**src/rtl/demux5_8b_queue.sv**
```systemverilog
// 1-to-5 byte distributor: one producer beat per cycle, one FIFO per sink.
// Optional invalid-select drop counter when DEMUX5_DROP_CNT_EN is defined.
module demux5_8b_queue #(
  parameter int WIDTH = 8,
  parameter int DEPTH = 2,
  parameter int NDEST = 5
) (
  input  logic                   clk,
  input  logic                   resetn,
  input  logic                   in_valid,
  output logic                   in_ready,
  input  logic [WIDTH-1:0]       in_data,
  input  logic [2:0]             in_sel,
  output logic [NDEST-1:0]       out_valid,
  input  logic [NDEST-1:0]       out_ready,
  output logic [NDEST*WIDTH-1:0] out_data,
  output logic                   busy
`ifdef DEMUX5_DROP_CNT_EN
  ,
  output logic [7:0]             drop_cnt
`endif
);

  localparam int AW = $clog2(DEPTH);
  localparam int CW = AW + 1;
  localparam logic [AW-1:0] PONE = 1;
  localparam logic [CW-1:0] CONE = 1;
  localparam logic [CW-1:0] CFULL = CW'(DEPTH);

  logic [WIDTH-1:0] r_mem  [NDEST][DEPTH];
  logic [AW-1:0]    r_wptr [NDEST];
  logic [AW-1:0]    r_rptr [NDEST];
  logic [CW-1:0]    r_cnt  [NDEST];

  logic [NDEST-1:0] w_full;
  logic [NDEST-1:0] w_valid;
  logic [NDEST-1:0] w_push;
  logic [NDEST-1:0] w_pop;
  logic             w_sel_ok;
  logic             w_accept;

  always_comb begin
    w_full  = '0;
    w_valid = '0;
    for (int i = 0; i < NDEST; i++) begin
      w_full[i]  = (r_cnt[i] == CFULL);
      w_valid[i] = (r_cnt[i] != '0);
    end
  end

  assign w_sel_ok = (in_sel < 3'd5);

  // Invalid selects are always taken so a bad beat never stalls the producer.
  always_comb begin
    in_ready = 1'b1;
    if (w_sel_ok)
      in_ready = ~w_full[in_sel];
  end

  assign w_accept = in_valid & in_ready;

  always_comb begin
    w_push = '0;
    w_pop  = '0;
    for (int i = 0; i < NDEST; i++) begin
      w_push[i] = w_accept & (in_sel == 3'(i));
      w_pop[i]  = w_valid[i] & out_ready[i];
    end
  end

  always_comb begin
    out_data = '0;
    for (int i = 0; i < NDEST; i++)
      if (w_valid[i])
        out_data[i*WIDTH +: WIDTH] = r_mem[i][r_rptr[i]];
  end

  assign out_valid = w_valid;
  assign busy      = |w_valid;

  always_ff @(posedge clk) begin
    for (int i = 0; i < NDEST; i++)
      if (w_push[i])
        r_mem[i][r_wptr[i]] <= in_data;
  end

  always_ff @(posedge clk or negedge resetn) begin
    if (!resetn) begin
      for (int i = 0; i < NDEST; i++) begin
        r_wptr[i] <= '0;
        r_rptr[i] <= '0;
        r_cnt[i]  <= '0;
      end
    end else begin
      for (int i = 0; i < NDEST; i++) begin
        if (w_push[i])
          r_wptr[i] <= r_wptr[i] + PONE;
        if (w_pop[i])
          r_rptr[i] <= r_rptr[i] + PONE;
        unique case (1'b1)
          (w_push[i] & ~w_pop[i]): r_cnt[i] <= r_cnt[i] + CONE;
          (~w_push[i] & w_pop[i]): r_cnt[i] <= r_cnt[i] - CONE;
          default:                 r_cnt[i] <= r_cnt[i];
        endcase
      end
    end
  end

`ifdef DEMUX5_DROP_CNT_EN
  logic [7:0] r_drop;

  always_ff @(posedge clk or negedge resetn) begin
    if (!resetn)
      r_drop <= '0;
    else if (w_accept & ~w_sel_ok & (r_drop != 8'hFF))
      r_drop <= r_drop + 8'd1;
  end

  assign drop_cnt = r_drop;
`endif

endmodule
```
**config.mk**
```make
export PLATFORM = ihp-sg13g2
export DESIGN_NAME = demux5_8b_queue
export DESIGN_NICKNAME = d
export VERILOG_FILES = /design/src/rtl/demux5_8b_queue.sv
export SDC_FILE = /design/constraint.sdc
export NUM_CORES = 1
export LEC_CHECK = 0
export BUFFER_PORTS_ARGS = -buffer_cell sg13g2_buf_2
export CAP_MARGIN = 0
export CORE_UTILIZATION = 40
export DETAILED_ROUTE_END_ITERATION = 10
export MAX_ROUTING_LAYER = Metal4
export PLACE_DENSITY_LB_ADDON = 0.2
export RECOVER_POWER = 100
export SYNTH_ARGS = -nofsm -noshare
export SYNTH_HDL_FRONTEND = slang
export SYNTH_SLANG_ARGS = --single-unit
export TNS_END_PERCENT = 20
```
**constraint.sdc**
```tcl
create_clock -name clk -period 1.3 [get_ports clk]
set_input_delay 0.325 -clock clk [delete_from_list [all_inputs] [get_ports clk]]
set_output_delay 0.325 -clock clk [all_outputs]
set_load 0.05 [all_outputs]
```
==> results of run 1 <==
## power by group
| part | total (mW) | switching (mW) | internal [mW] |
|---|---|---|---|
| Sequential | 6.22 | 0.451 | 5.77 |
| Clock | 2.79 | 0.923 | 1.87 |
| Combinational | 2.35 | 1.05 | 1.30 |
## stage by stage
stage | cells | setup TNS (ps)
3_5_place_dp | 612 | -316
6_report | 649 | 0
4_1_cts | 642 | -159
3_3_place_gp | 612 | 0
2_1_floorplan | 529 | 0
5_1_grt | 649 | -977
## cell usage after synthesis (5+ instances only)
cell and count:
nand2b_1 45, nand3_1 5, buf_4 6, nor3_2 5
buf_1 21, nor2b_1 11, nand3b_1 9, xnor2_1 7
mux2_1 81, buf_8 7, dfrbpq_1 100, nor2_1 7
inv_1 8, and2_1 7, a21oi_1 46, nand2_1 50
o21ai_1 13, a22oi_1 7
## sequential cells by signal (all words and copies together) (netlist names)
signal and cells:
r_cnt 10, r_mem 80, r_rptr 5, r_wptr 5
## layout by cell type (no fill, tap or decap), types with 19 or more instances in the layout
cell | netlist | final
a21oi_1 | 46 | 27
dfrbpq_1 | 100 | 87
mux2_1 | 81 | 81
nand2b_1 | 45 | 45
buf_4 | 6 | 30
a21oi_2 | 0 | 19
buf_8 | 7 | 30
buf_2 | 1 | 33
nand2_1 | 50 | 50
tiehi | 1 | 80
buf_1 | 21 | 34
## worst max path at each step
stage,startpoint,slack [ps],cells past startpoint,to
global placement,in_valid,2,6,r_mem[0][45]
floorplan,r_cnt[1],2,4,busy
detailed placement,in_valid,-40,6,r_mem[0][46]
CTS,r_cnt[0],-40,5,busy
finish,r_cnt[4],5,4,out_data[21]
global route,r_cnt[0],-80,5,busy
## metal layers
| metal | up-vias | track usage [%] | share of wire, % |
|---|---|---|---|
| Metal1 | 1906 | - | - |
| Metal2 | 1515 | 16.4 | 55 |
| Metal3 | 18 | 10.9 | 45 |
| Metal4 | 0 | 0 | 0.63 |
| Metal5 | - | - | 0 |
## kinds of logic after synthesis
logic type / count (synthesis) / share of synthesized area, %
AND/OR/NAND/NOR: 150 / 15.2
multiplexers: 81 / 16.5
other: 1 / 0.0814
AO/OA/AOI/OAI: 66 / 6.85
flip-flops: 100 / 54.9
buffers and inverters: 44 / 5.21
XOR/XNOR: 8 / 1.30
## critical path: stages, from the launching register on
cell and delay (ps):
dfrbpq_2 210, nor2_2 60, buf_2 140, a21oi_1 120
buf_4 160
## cell type report
| class | count | area, um^2 | share of cell area, % |
|---|---|---|---|
| clock inverters | 12 | 65.3 | 0.557 |
| inverters | 9 | 61.7 | 0.526 |
| repair buffers | 126 | 1670 | 14.2 |
| tie cells | 80 | 581 | 4.95 |
| multi-input cells | 305 | 3680 | 31.4 |
| clock buffers | 17 | 749 | 6.39 |
| flip-flops and latches | 100 | 4920 | 42.0 |
## repair_timing
item	in CTS	in global routing
resized for setup	76	44
endpoints found under the setup margin	44	43
pin swaps	3	6
setup buffers	1	7
cloned	0	0
==> results.ini, run 1 <==
[critical_path]
arrival_ps=970
end_kind=output pin
rr_startpoint=r_cnt[7]
reg2reg_slack_ps=210
crit_path_start_kind=flip-flop
worstReg2RegEnd=r_mem[0][27]
reg2regPathDepth=6
critPathKind=reg2out
required_ps=980
crit_path_max_fanout=8

[routing]
ant_nets=0
wl_per_cell_um=25.3
num_vias=3439
wl_metal3_mm=7.36
vias_per_cell=5.30
first_pass_iters=6
route.detailed.drc=0
metal4_length_um=103
metal2_length_mm=8.96
drt-initial-drc-count=170
wl_mm=16.4

[pwr]
power_leakage_nw=729
pwr_density_cell_nw_per_um2=968
max-vdd-ir-drop_v=0.0113
power.total_mw=11.4

[global_route]
grt_start_max_net_pins=17
grt_overflow=0
grt_pass1_wl_mm=25.4
grt_use_total_pct=9.28
grt_pass1_vias=3776
antenna_found_initial=0

[synth]
yosysWarnings=2
synth_seq_cells=100
yosysTopAreaCell=dfrbpq_1
seq_area_frac_synth_pct=54.9
synthTopCellsByArea=dfrbpq_1 55%, mux2_1 16%, a21oi_1 4.7%
syn_area_um2=8920
synth_top_area_share_pct=54.9
ys.flop_type=dfrbpq_1
syn_inst=450
synth_area_per_cell_um2=19.8
synth_cell_types=29

[sta]
setup_viol=0
period_needed_ps=1290
slew_headroom_pct=89.2
slew_viol_final=0
drv_fanout=1
whs_ps=215
fin_crit_sh_pct=99.6
fmaxAchievable_mhz=772
rsz0062_at_grt=yes
layout_setup_ws_ps=5.46
finalHoldViolCount=0
tightest_slew_ps=271
fin_skew_ps=4.74

[cts]
ctsHoldBuffers=0
cts_root_buffer=buf_8
insertion_delay_ps=300
cts.sinks=100
htreeDepth=4
path_clk_slew_ps=30
cts_buffer_depth=2
cts_buffers=17
cts_tree=built

[placement]
place_area_um2=10200
pre_cts_slack_ps=-42.5
place_hpwl_mm=12.1
io_buffers=65
place_congestion=0.589

[die]
ios=66
tapCellCount=0
core_region_area_um2=21900
initial_core_util_pct=40.7
rows=39
die_area_um2=34000
die_h_um=184
dieWidth_um=184

[flow_run]
drv_cap=0

[layout]
drive_gt1_share_pct=25.0
fillers=1197
postLayoutCoreUtil_pct=53.5
antennaDiodeCount=0
flow.area_growth_from_synthesis_pct=31.5
fin_nets=658
fin_area_um2=11700

[worst_hold_path]
holdPathEnd=r_cnt[9]
whs_path_depth=2
hp-start=out_ready[0]
min_path_type=in2reg

[status]
status=finished, violations left
violations=max-fanout violations

No activity file was read; power rests on OpenSTA's default activity.
==> inputs of run 2 (changes only) <==
--- a/config.mk
+++ b/config.mk
@@ -5,6 +5,7 @@
 export SDC_FILE = /design/constraint.sdc
 export NUM_CORES = 1
 export LEC_CHECK = 0
+export ABC_AREA = 1
 export BUFFER_PORTS_ARGS = -buffer_cell sg13g2_buf_2
 export CAP_MARGIN = 0
 export CORE_UTILIZATION = 40
==> run 2 against run 1 <==
Compared with the run above:
- the flow finishes with violations (max-fanout violations, negative setup slack)
- count of clock-buffer cells in the layout stayed put
- die area is 2.9% lower
- setup slack worse by 24 ps
- final area is 5.3% higher
- critical path type unchanged
- critical endpoint is now in_ready
==> results.ini, run 2 <==
[cts]
insertion_delay_ps=300  ; about the same
cts_buffer_depth=2  ; unchanged
cts_root_buffer=buf_8
cts_tree=built
cts_buffers=17  ; unchanged
cts.sinks=100  ; unchanged
path_clk_slew_ps=30  ; about the same
htreeDepth=4  ; unchanged

[pwr]
pwr_density_cell_nw_per_um2=1350  ; +39%
power_leakage_nw=634  ; -13%
power_switching_mw=5.48  ; +130%
max-vdd-ir-drop_v=0.0150  ; +34%
power_frac_comb_pct=42.4  ; +22 points
power.total_mw=16.6  ; +47%
p_seq_share_pct=40.8  ; -14 points
pwr-share-clk_pct=16.7  ; -7.9 points
p_int_mw=11.2  ; +25%
netSwitchingFraction_pct=32.9  ; +12 points

[synth]
synthTopCellsByArea=dfrbpq_1 57%, o21ai_1 13%, nand2_1 7.6%
synthTopCellsByCount=122 x o21ai_1, 100 x dfrbpq_1, 90 x nand2_1
seq_area_frac_synth_pct=57.0  ; +2.1 points
yosysTopAreaCell=dfrbpq_1
synth_top_area_share_pct=57.0  ; +2.1 points
ys.flop_type=dfrbpq_1
yosysWarnings=2  ; unchanged
synth_seq_cells=100  ; unchanged
synth_cell_types=21  ; -28%
synth_area_per_cell_um2=16.0  ; -19%
syn_area_um2=8600  ; -3.6%
syn_inst=536  ; +19%
synth_most_common_cell=o21ai_1

[sta]
fin_crit_sh_pct=101  ; +1.8 points
finalHoldViolCount=0  ; unchanged
tightest_slew_ps=266  ; -4.24 ps
layout_setup_ws_ps=-18.2  ; -23.6 ps
rsz0062_at_grt=yes
period_needed_ps=1320  ; +23.6 ps
fmaxAchievable_mhz=759  ; -1.8%
fin_skew_ps=4.64  ; -0.108 ps
fin_tns_setup_ps=-18.2  ; -18.2 ps
slew_viol_final=0  ; unchanged
setup_viol=1  ; +1
slew_headroom_pct=89.4  ; +0.17 points
drv_fanout=1  ; unchanged

[global_route]
antenna_found_initial=0  ; unchanged
grt_pass1_vias=4401  ; +17%
grt_use_total_pct=10.2  ; +0.92 points
grt_overflow=0  ; unchanged
grt_start_max_net_pins=17  ; unchanged
grt_pass1_wl_mm=27.9  ; +10%

[placement]
place_hpwl_mm=13.1  ; +8.1%
io_buffers=65  ; unchanged
place_area_um2=10300  ; +0.91%
post-place-cells=738  ; +21%
place_congestion=0.660  ; +12%

[layout]
drive_gt1_share_pct=28.8  ; +3.8 points
mostFrequentLayoutCell=o21ai_1
fillers=1135  ; -5.2%
fin_nets=802  ; +22%
antennaDiodeCount=0  ; unchanged
postLayoutCoreUtil_pct=58.9  ; +5.5 points
flow.area_growth_from_synthesis_pct=43.7
final_cell_mix=122 x o21ai_1, 86 x nand2_1, 86 x dfrbpq_1
largest_register_ffs=80  ; unchanged
fin_area_um2=12400  ; +5.3%
finalNonFillerCells=793  ; +22%

[critical_path]
crit_path_start_kind=flip-flop
cp_top_family=simple AND/OR/NAND/NOR gates
required_ps=980  ; about the same
critPathKind=reg2out
max_stage_delay_ps=200  ; about the same
crit_chain=inv_4, nor2_2, nand2b_1, nor2b_2, buf_1, nor2_2, nor2b_2, buf_8
cp_num_buf_inv=3  ; +1
arrival_ps=990  ; +20 ps
crit_path_max_fanout=3  ; -5
end_kind=output pin
crit_slowest_cell=dfrbpq_2

[routing]
first_pass_iters=4  ; -2
vias_per_cell=5.23  ; -1.4%
num_vias=4145  ; +21%
wl_mm=17.8  ; +8.4%
wl_per_cell_um=22.4  ; -11%
ant_nets=0  ; unchanged
drt-initial-drc-count=158  ; -7.1%
route.detailed.drc=0  ; unchanged

[die]
die_area_um2=33000  ; -2.9%
dieWidth_um=182  ; -1.5%
tapCellCount=0  ; unchanged
core_region_area_um2=21000  ; -4.5%
rows=38  ; -2.6%
die_h_um=182  ; -1.5%
initial_core_util_pct=41.0  ; +0.35 points
ios=66  ; unchanged

[status]
status=finished, violations left
violations=max-fanout violations, negative setup slack

[worst_hold_path]
min_path_type=in2reg

[flow_run]
drv_cap=0  ; unchanged

==> run 2: logic make-up (layout without fill, tap and decap cells) <==
family / after synthesis / in the layout / share of synthesized area [%]
buf+inv: 103 / 281 / 8.31
flops: 100 / 100 / 57.0
compound gates: 170 / 170 / 18.1
xor+xnor: 21 / 21 / 3.55
other cells: 1 / 80 / 0.0844
simple gates: 141 / 141 / 13.0
==> run 2: worst min-delay path, delay by kind of cell <==
kind,cells,cell delay (ps)
AO/OA/AOI/OAI,1,70
buffers and inverters,2,120
==> run 2: worst paths after layout <==
| path | start | end | slack (ps) | cells after the start |
|---|---|---|---|---|
| worst max register to register | r_cnt[7] | r_mem[0][7] | 20 | 12 |
| worst min-delay path | in_data[0] | r_mem[0][40] | 240 | 3 |
| worst min register to register | r_mem[0][66] | r_mem[0][66] | 290 | 2 |
| worst max-delay path | r_cnt[3] | in_ready | -20 | 8 |
| max in group asynchronous | resetn | r_wptr[1] | 730 | 2 |
| min in group asynchronous | resetn | r_rptr[2] | 300 | 1 |
==> run 2: repair_timing <==
action                                  in CTS  in global routing
setup buffers                                9                 17
endpoints found under the setup margin      45                100
cloned                                       0                  0
gates resized for setup                    141                 43
pin swaps                                    5                 13
hold buffers                                 0                  0
==> run 2: through the flow <==
stage,hold WS [ps],setup WS (ps)
after floorplan,268,15.3
after global placement,277,-94.7
after detailed placement,280,-156
after CTS,225,-42.6
after global routing,238,-105
final,244,-18.2
==> run 2: cell type report <==
class	instances	area (um^2)	share of cell area, %
flip-flops and latches	100	4920	39.9
multi-input cells	332	3240	26.2
repair buffers	176	2340	19.0
clock buffers	17	749	6.07
tie cells	80	581	4.70
inverters	76	452	3.66
clock inverters	12	65.3	0.529
==> run 2: metal layers <==
metal   wire, um  track usage (%)  up-vias  share of wire [%]
Metal4       352            0.232        0                2.0
Metal1         -                -     2228                  -
Metal3      7440             11.4       45                 42
Metal5         0                -        -                  0
Metal2     10000             18.6     1872                 56
==> run 2: power by group through the flow <==
stage / logic [mW] / registers, mW / clock network [mW]
CTS: 6.62 / 6.79 / 2.83
global route: 7.56 / 6.90 / 2.94
floorplan: 3.64 / 6.52 / 0
global placement: 4.94 / 6.72 / 0
finish: 7.06 / 6.79 / 2.78
detailed placement: 5.04 / 6.76 / 0
==> inputs of run 3 (changes only) <==
--- a/config.mk
+++ b/config.mk
@@ -8,11 +8,13 @@
 export ABC_AREA = 1
 export BUFFER_PORTS_ARGS = -buffer_cell sg13g2_buf_2
 export CAP_MARGIN = 0
+export CORE_ASPECT_RATIO = 0.5
 export CORE_UTILIZATION = 40
 export DETAILED_ROUTE_END_ITERATION = 10
 export MAX_ROUTING_LAYER = Metal4
 export PLACE_DENSITY_LB_ADDON = 0.2
 export RECOVER_POWER = 100
+export REMOVE_ABC_BUFFERS = 1
 export SYNTH_ARGS = -nofsm -noshare
 export SYNTH_HDL_FRONTEND = slang
 export SYNTH_SLANG_ARGS = --single-unit
==> constraint.sdc (replaced) <==
create_clock -name clk -period 1.6 [get_ports clk]
set_input_delay 0.4 -clock clk [delete_from_list [all_inputs] [get_ports clk]]
set_output_delay 0.4 -clock clk [all_outputs]
set_load 0.05 [all_outputs]
==> run 3 against run 2 <==
Compared with the run above:
- the run ends with max-fanout violations unresolved
- first-iteration DRC count up 30%
- worst hold slack better by 42 ps
- combinational power is 45% lower
- clock skew up 7.8 ps
- global-route usage down 1.4 points
- via count fell by 8.0%
- count of clock-buffer cells in the layout is the same
- sequential share of layout area is 5.9 points higher
- cell count down 7.1%
- setup slack better by 110 ps
- critical endpoint is now out_data[16]
==> results.ini, run 3 (synthesized netlist as in run 2, its figures left out) <==
[placement]
place_congestion=0.594  ; -10%
post-place-cells=708  ; -4.1%
place_hpwl_mm=11.9  ; -9.1%
io_buffers=65  ; unchanged

[layout]
flow.area_growth_from_synthesis_pct=24.6
fillers=1264  ; +11%
largest_register_ffs=80  ; unchanged
finalNonFillerCells=737  ; -7.1%
mostFrequentLayoutCell=o21ai_1
final_cell_mix=122 x o21ai_1, 99 x dfrbpq_1, 93 x nand2_1
antennaDiodeCount=0  ; unchanged
fin_nets=746  ; -7.0%
drive_gt1_share_pct=14.0  ; -15 points

[cts]
cts.sinks=100  ; unchanged
cts_buffer_depth=2  ; unchanged
ctsHoldBuffers=0  ; unchanged
cts_buffers=17  ; unchanged
cts_setup_buffers=0  ; -9
cts_root_buffer=buf_8
path_clk_slew_ps=30  ; about the same
cts_tree=built
insertion_delay_ps=300  ; about the same
htreeDepth=4  ; unchanged

[routing]
num_vias=3814  ; -8.0%
ant_nets=0  ; unchanged
first_pass_iters=4  ; unchanged
vias_per_cell=5.18  ; -0.99%
drt-initial-drc-count=205  ; +30%
wl_per_cell_um=21.0  ; -6.5%
route.detailed.drc=0  ; unchanged
wl_mm=15.5  ; -13%

[global_route]
grt_pass1_vias=3971  ; -9.8%
grt_pass1_wl_mm=24.5  ; -12%
grt_start_max_net_pins=17  ; unchanged
antenna_found_initial=0  ; unchanged
grt_use_total_pct=8.80  ; -1.4 points
grt_overflow=0  ; unchanged

[sta]
fmaxAchievable_mhz=663
period_needed_ps=1510
slew_headroom_pct=88.3  ; -1.1 points
finalHoldViolCount=0  ; unchanged
fin_tns_setup_ps=0  ; +18.2 ps
setup_viol=0  ; -1
rsz0062_at_grt=no
drv_fanout=1  ; unchanged
fin_crit_sh_pct=94.3
slew_viol_final=0  ; unchanged
fin_skew_ps=12.4  ; +7.79 ps
tightest_slew_ps=294  ; +27.3 ps

[critical_path]
crit_chain=buf_1, buf_2, a21oi_1, buf_2
critPathKind=reg2out
crit_slowest_cell=dfrbpq_1
reg2reg_slack_ps=160  ; +140 ps
arrival_ps=1110  ; +120 ps
crit_path_max_fanout=8  ; +5
required_ps=1200  ; +220 ps
max_stage_delay_ps=260  ; +60 ps
end_kind=output pin
crit_top_cell=buf_2
crit_path_start_kind=flip-flop

[die]
dieWidth_um=242  ; +33%
ios=66  ; unchanged
tapCellCount=0  ; unchanged
core_region_area_um2=21100  ; +0.74%
rows=27  ; -29%
die_h_um=139  ; -24%
die_area_um2=33600  ; +1.9%
initial_core_util_pct=40.7  ; -0.30 points

[worst_hold_path]
min_path_type=reg2reg

[pwr]
max-vdd-ir-drop_v=0.0299  ; +99%
pwr_density_cell_nw_per_um2=1080  ; -20%
power_leakage_nw=704  ; +11%
power.total_mw=11.6  ; -30%

[flow_run]
drv_cap=0  ; unchanged

[status]
status=finished, violations left
violations=max-fanout violations

-- run 3: through the flow --
step	utilization [%]	setup WS [ps]	hold WS (ps)	area (um^2)
after global routing	50.8	2.45	297	10700
final	50.8	91.1	286	10700
after CTS	50.9	-12.9	290	10800
after floorplan	-	-7.80	268	8890
after detailed placement	47.0	-1.39	281	9930
after global placement	47.0	36.0	277	9930
-- run 3: final cells by class --
type                    count  area, um^2  area share (%)
tie cells                  80         581            5.42
flip-flops and latches    100        4900            45.7
clock inverters            12        65.3           0.610
clock buffers              17         749            6.99
repair buffers            120        1010            9.46
multi-input cells         332        2970            27.7
inverters                  76         435            4.06
-- run 3: layer usage --
layer	vias to the layer above	wire [um]	global-route usage [%]
Metal5	-	0	-
Metal2	1662	8330	15.5
Metal3	33	6940	10.5
Metal4	0	185	0
Metal1	2119	-	-
-- run 3: report_power, final --
group | internal (mW) | switching [mW] | total (mW)
logic | 1.20 | 2.70 | 3.90
clock network | 1.52 | 0.753 | 2.27
registers | 4.99 | 0.447 | 5.43
-- run 3: what timing repair did --
item,4_1_cts,5_1_grt
cloned,0,0
pin swaps,0,0
resized for setup,2,17
setup endpoints to repair,11,31
-- run 3: critical path: cells and delay by family, from the launching register on --
family / cells / cell delay (ps)
DFF: 1 / 260
AOI/OAI and AO/OA: 1 / 70
buffers and inverters: 3 / 480
-- run 3: worst paths after layout --
path / startpoint / end / cells past startpoint
min in group asynchronous: resetn / r_cnt[8] / 1
min reg2reg: r_mem[0][20] / r_mem[0][20] / 2
max: r_rptr[2] / out_data[16] / 4
max reg2reg: r_cnt[8] / r_mem[0][44] / 11
max in group asynchronous: resetn / r_cnt[5] / 2
min: r_mem[0][20] / r_mem[0][20] / 2
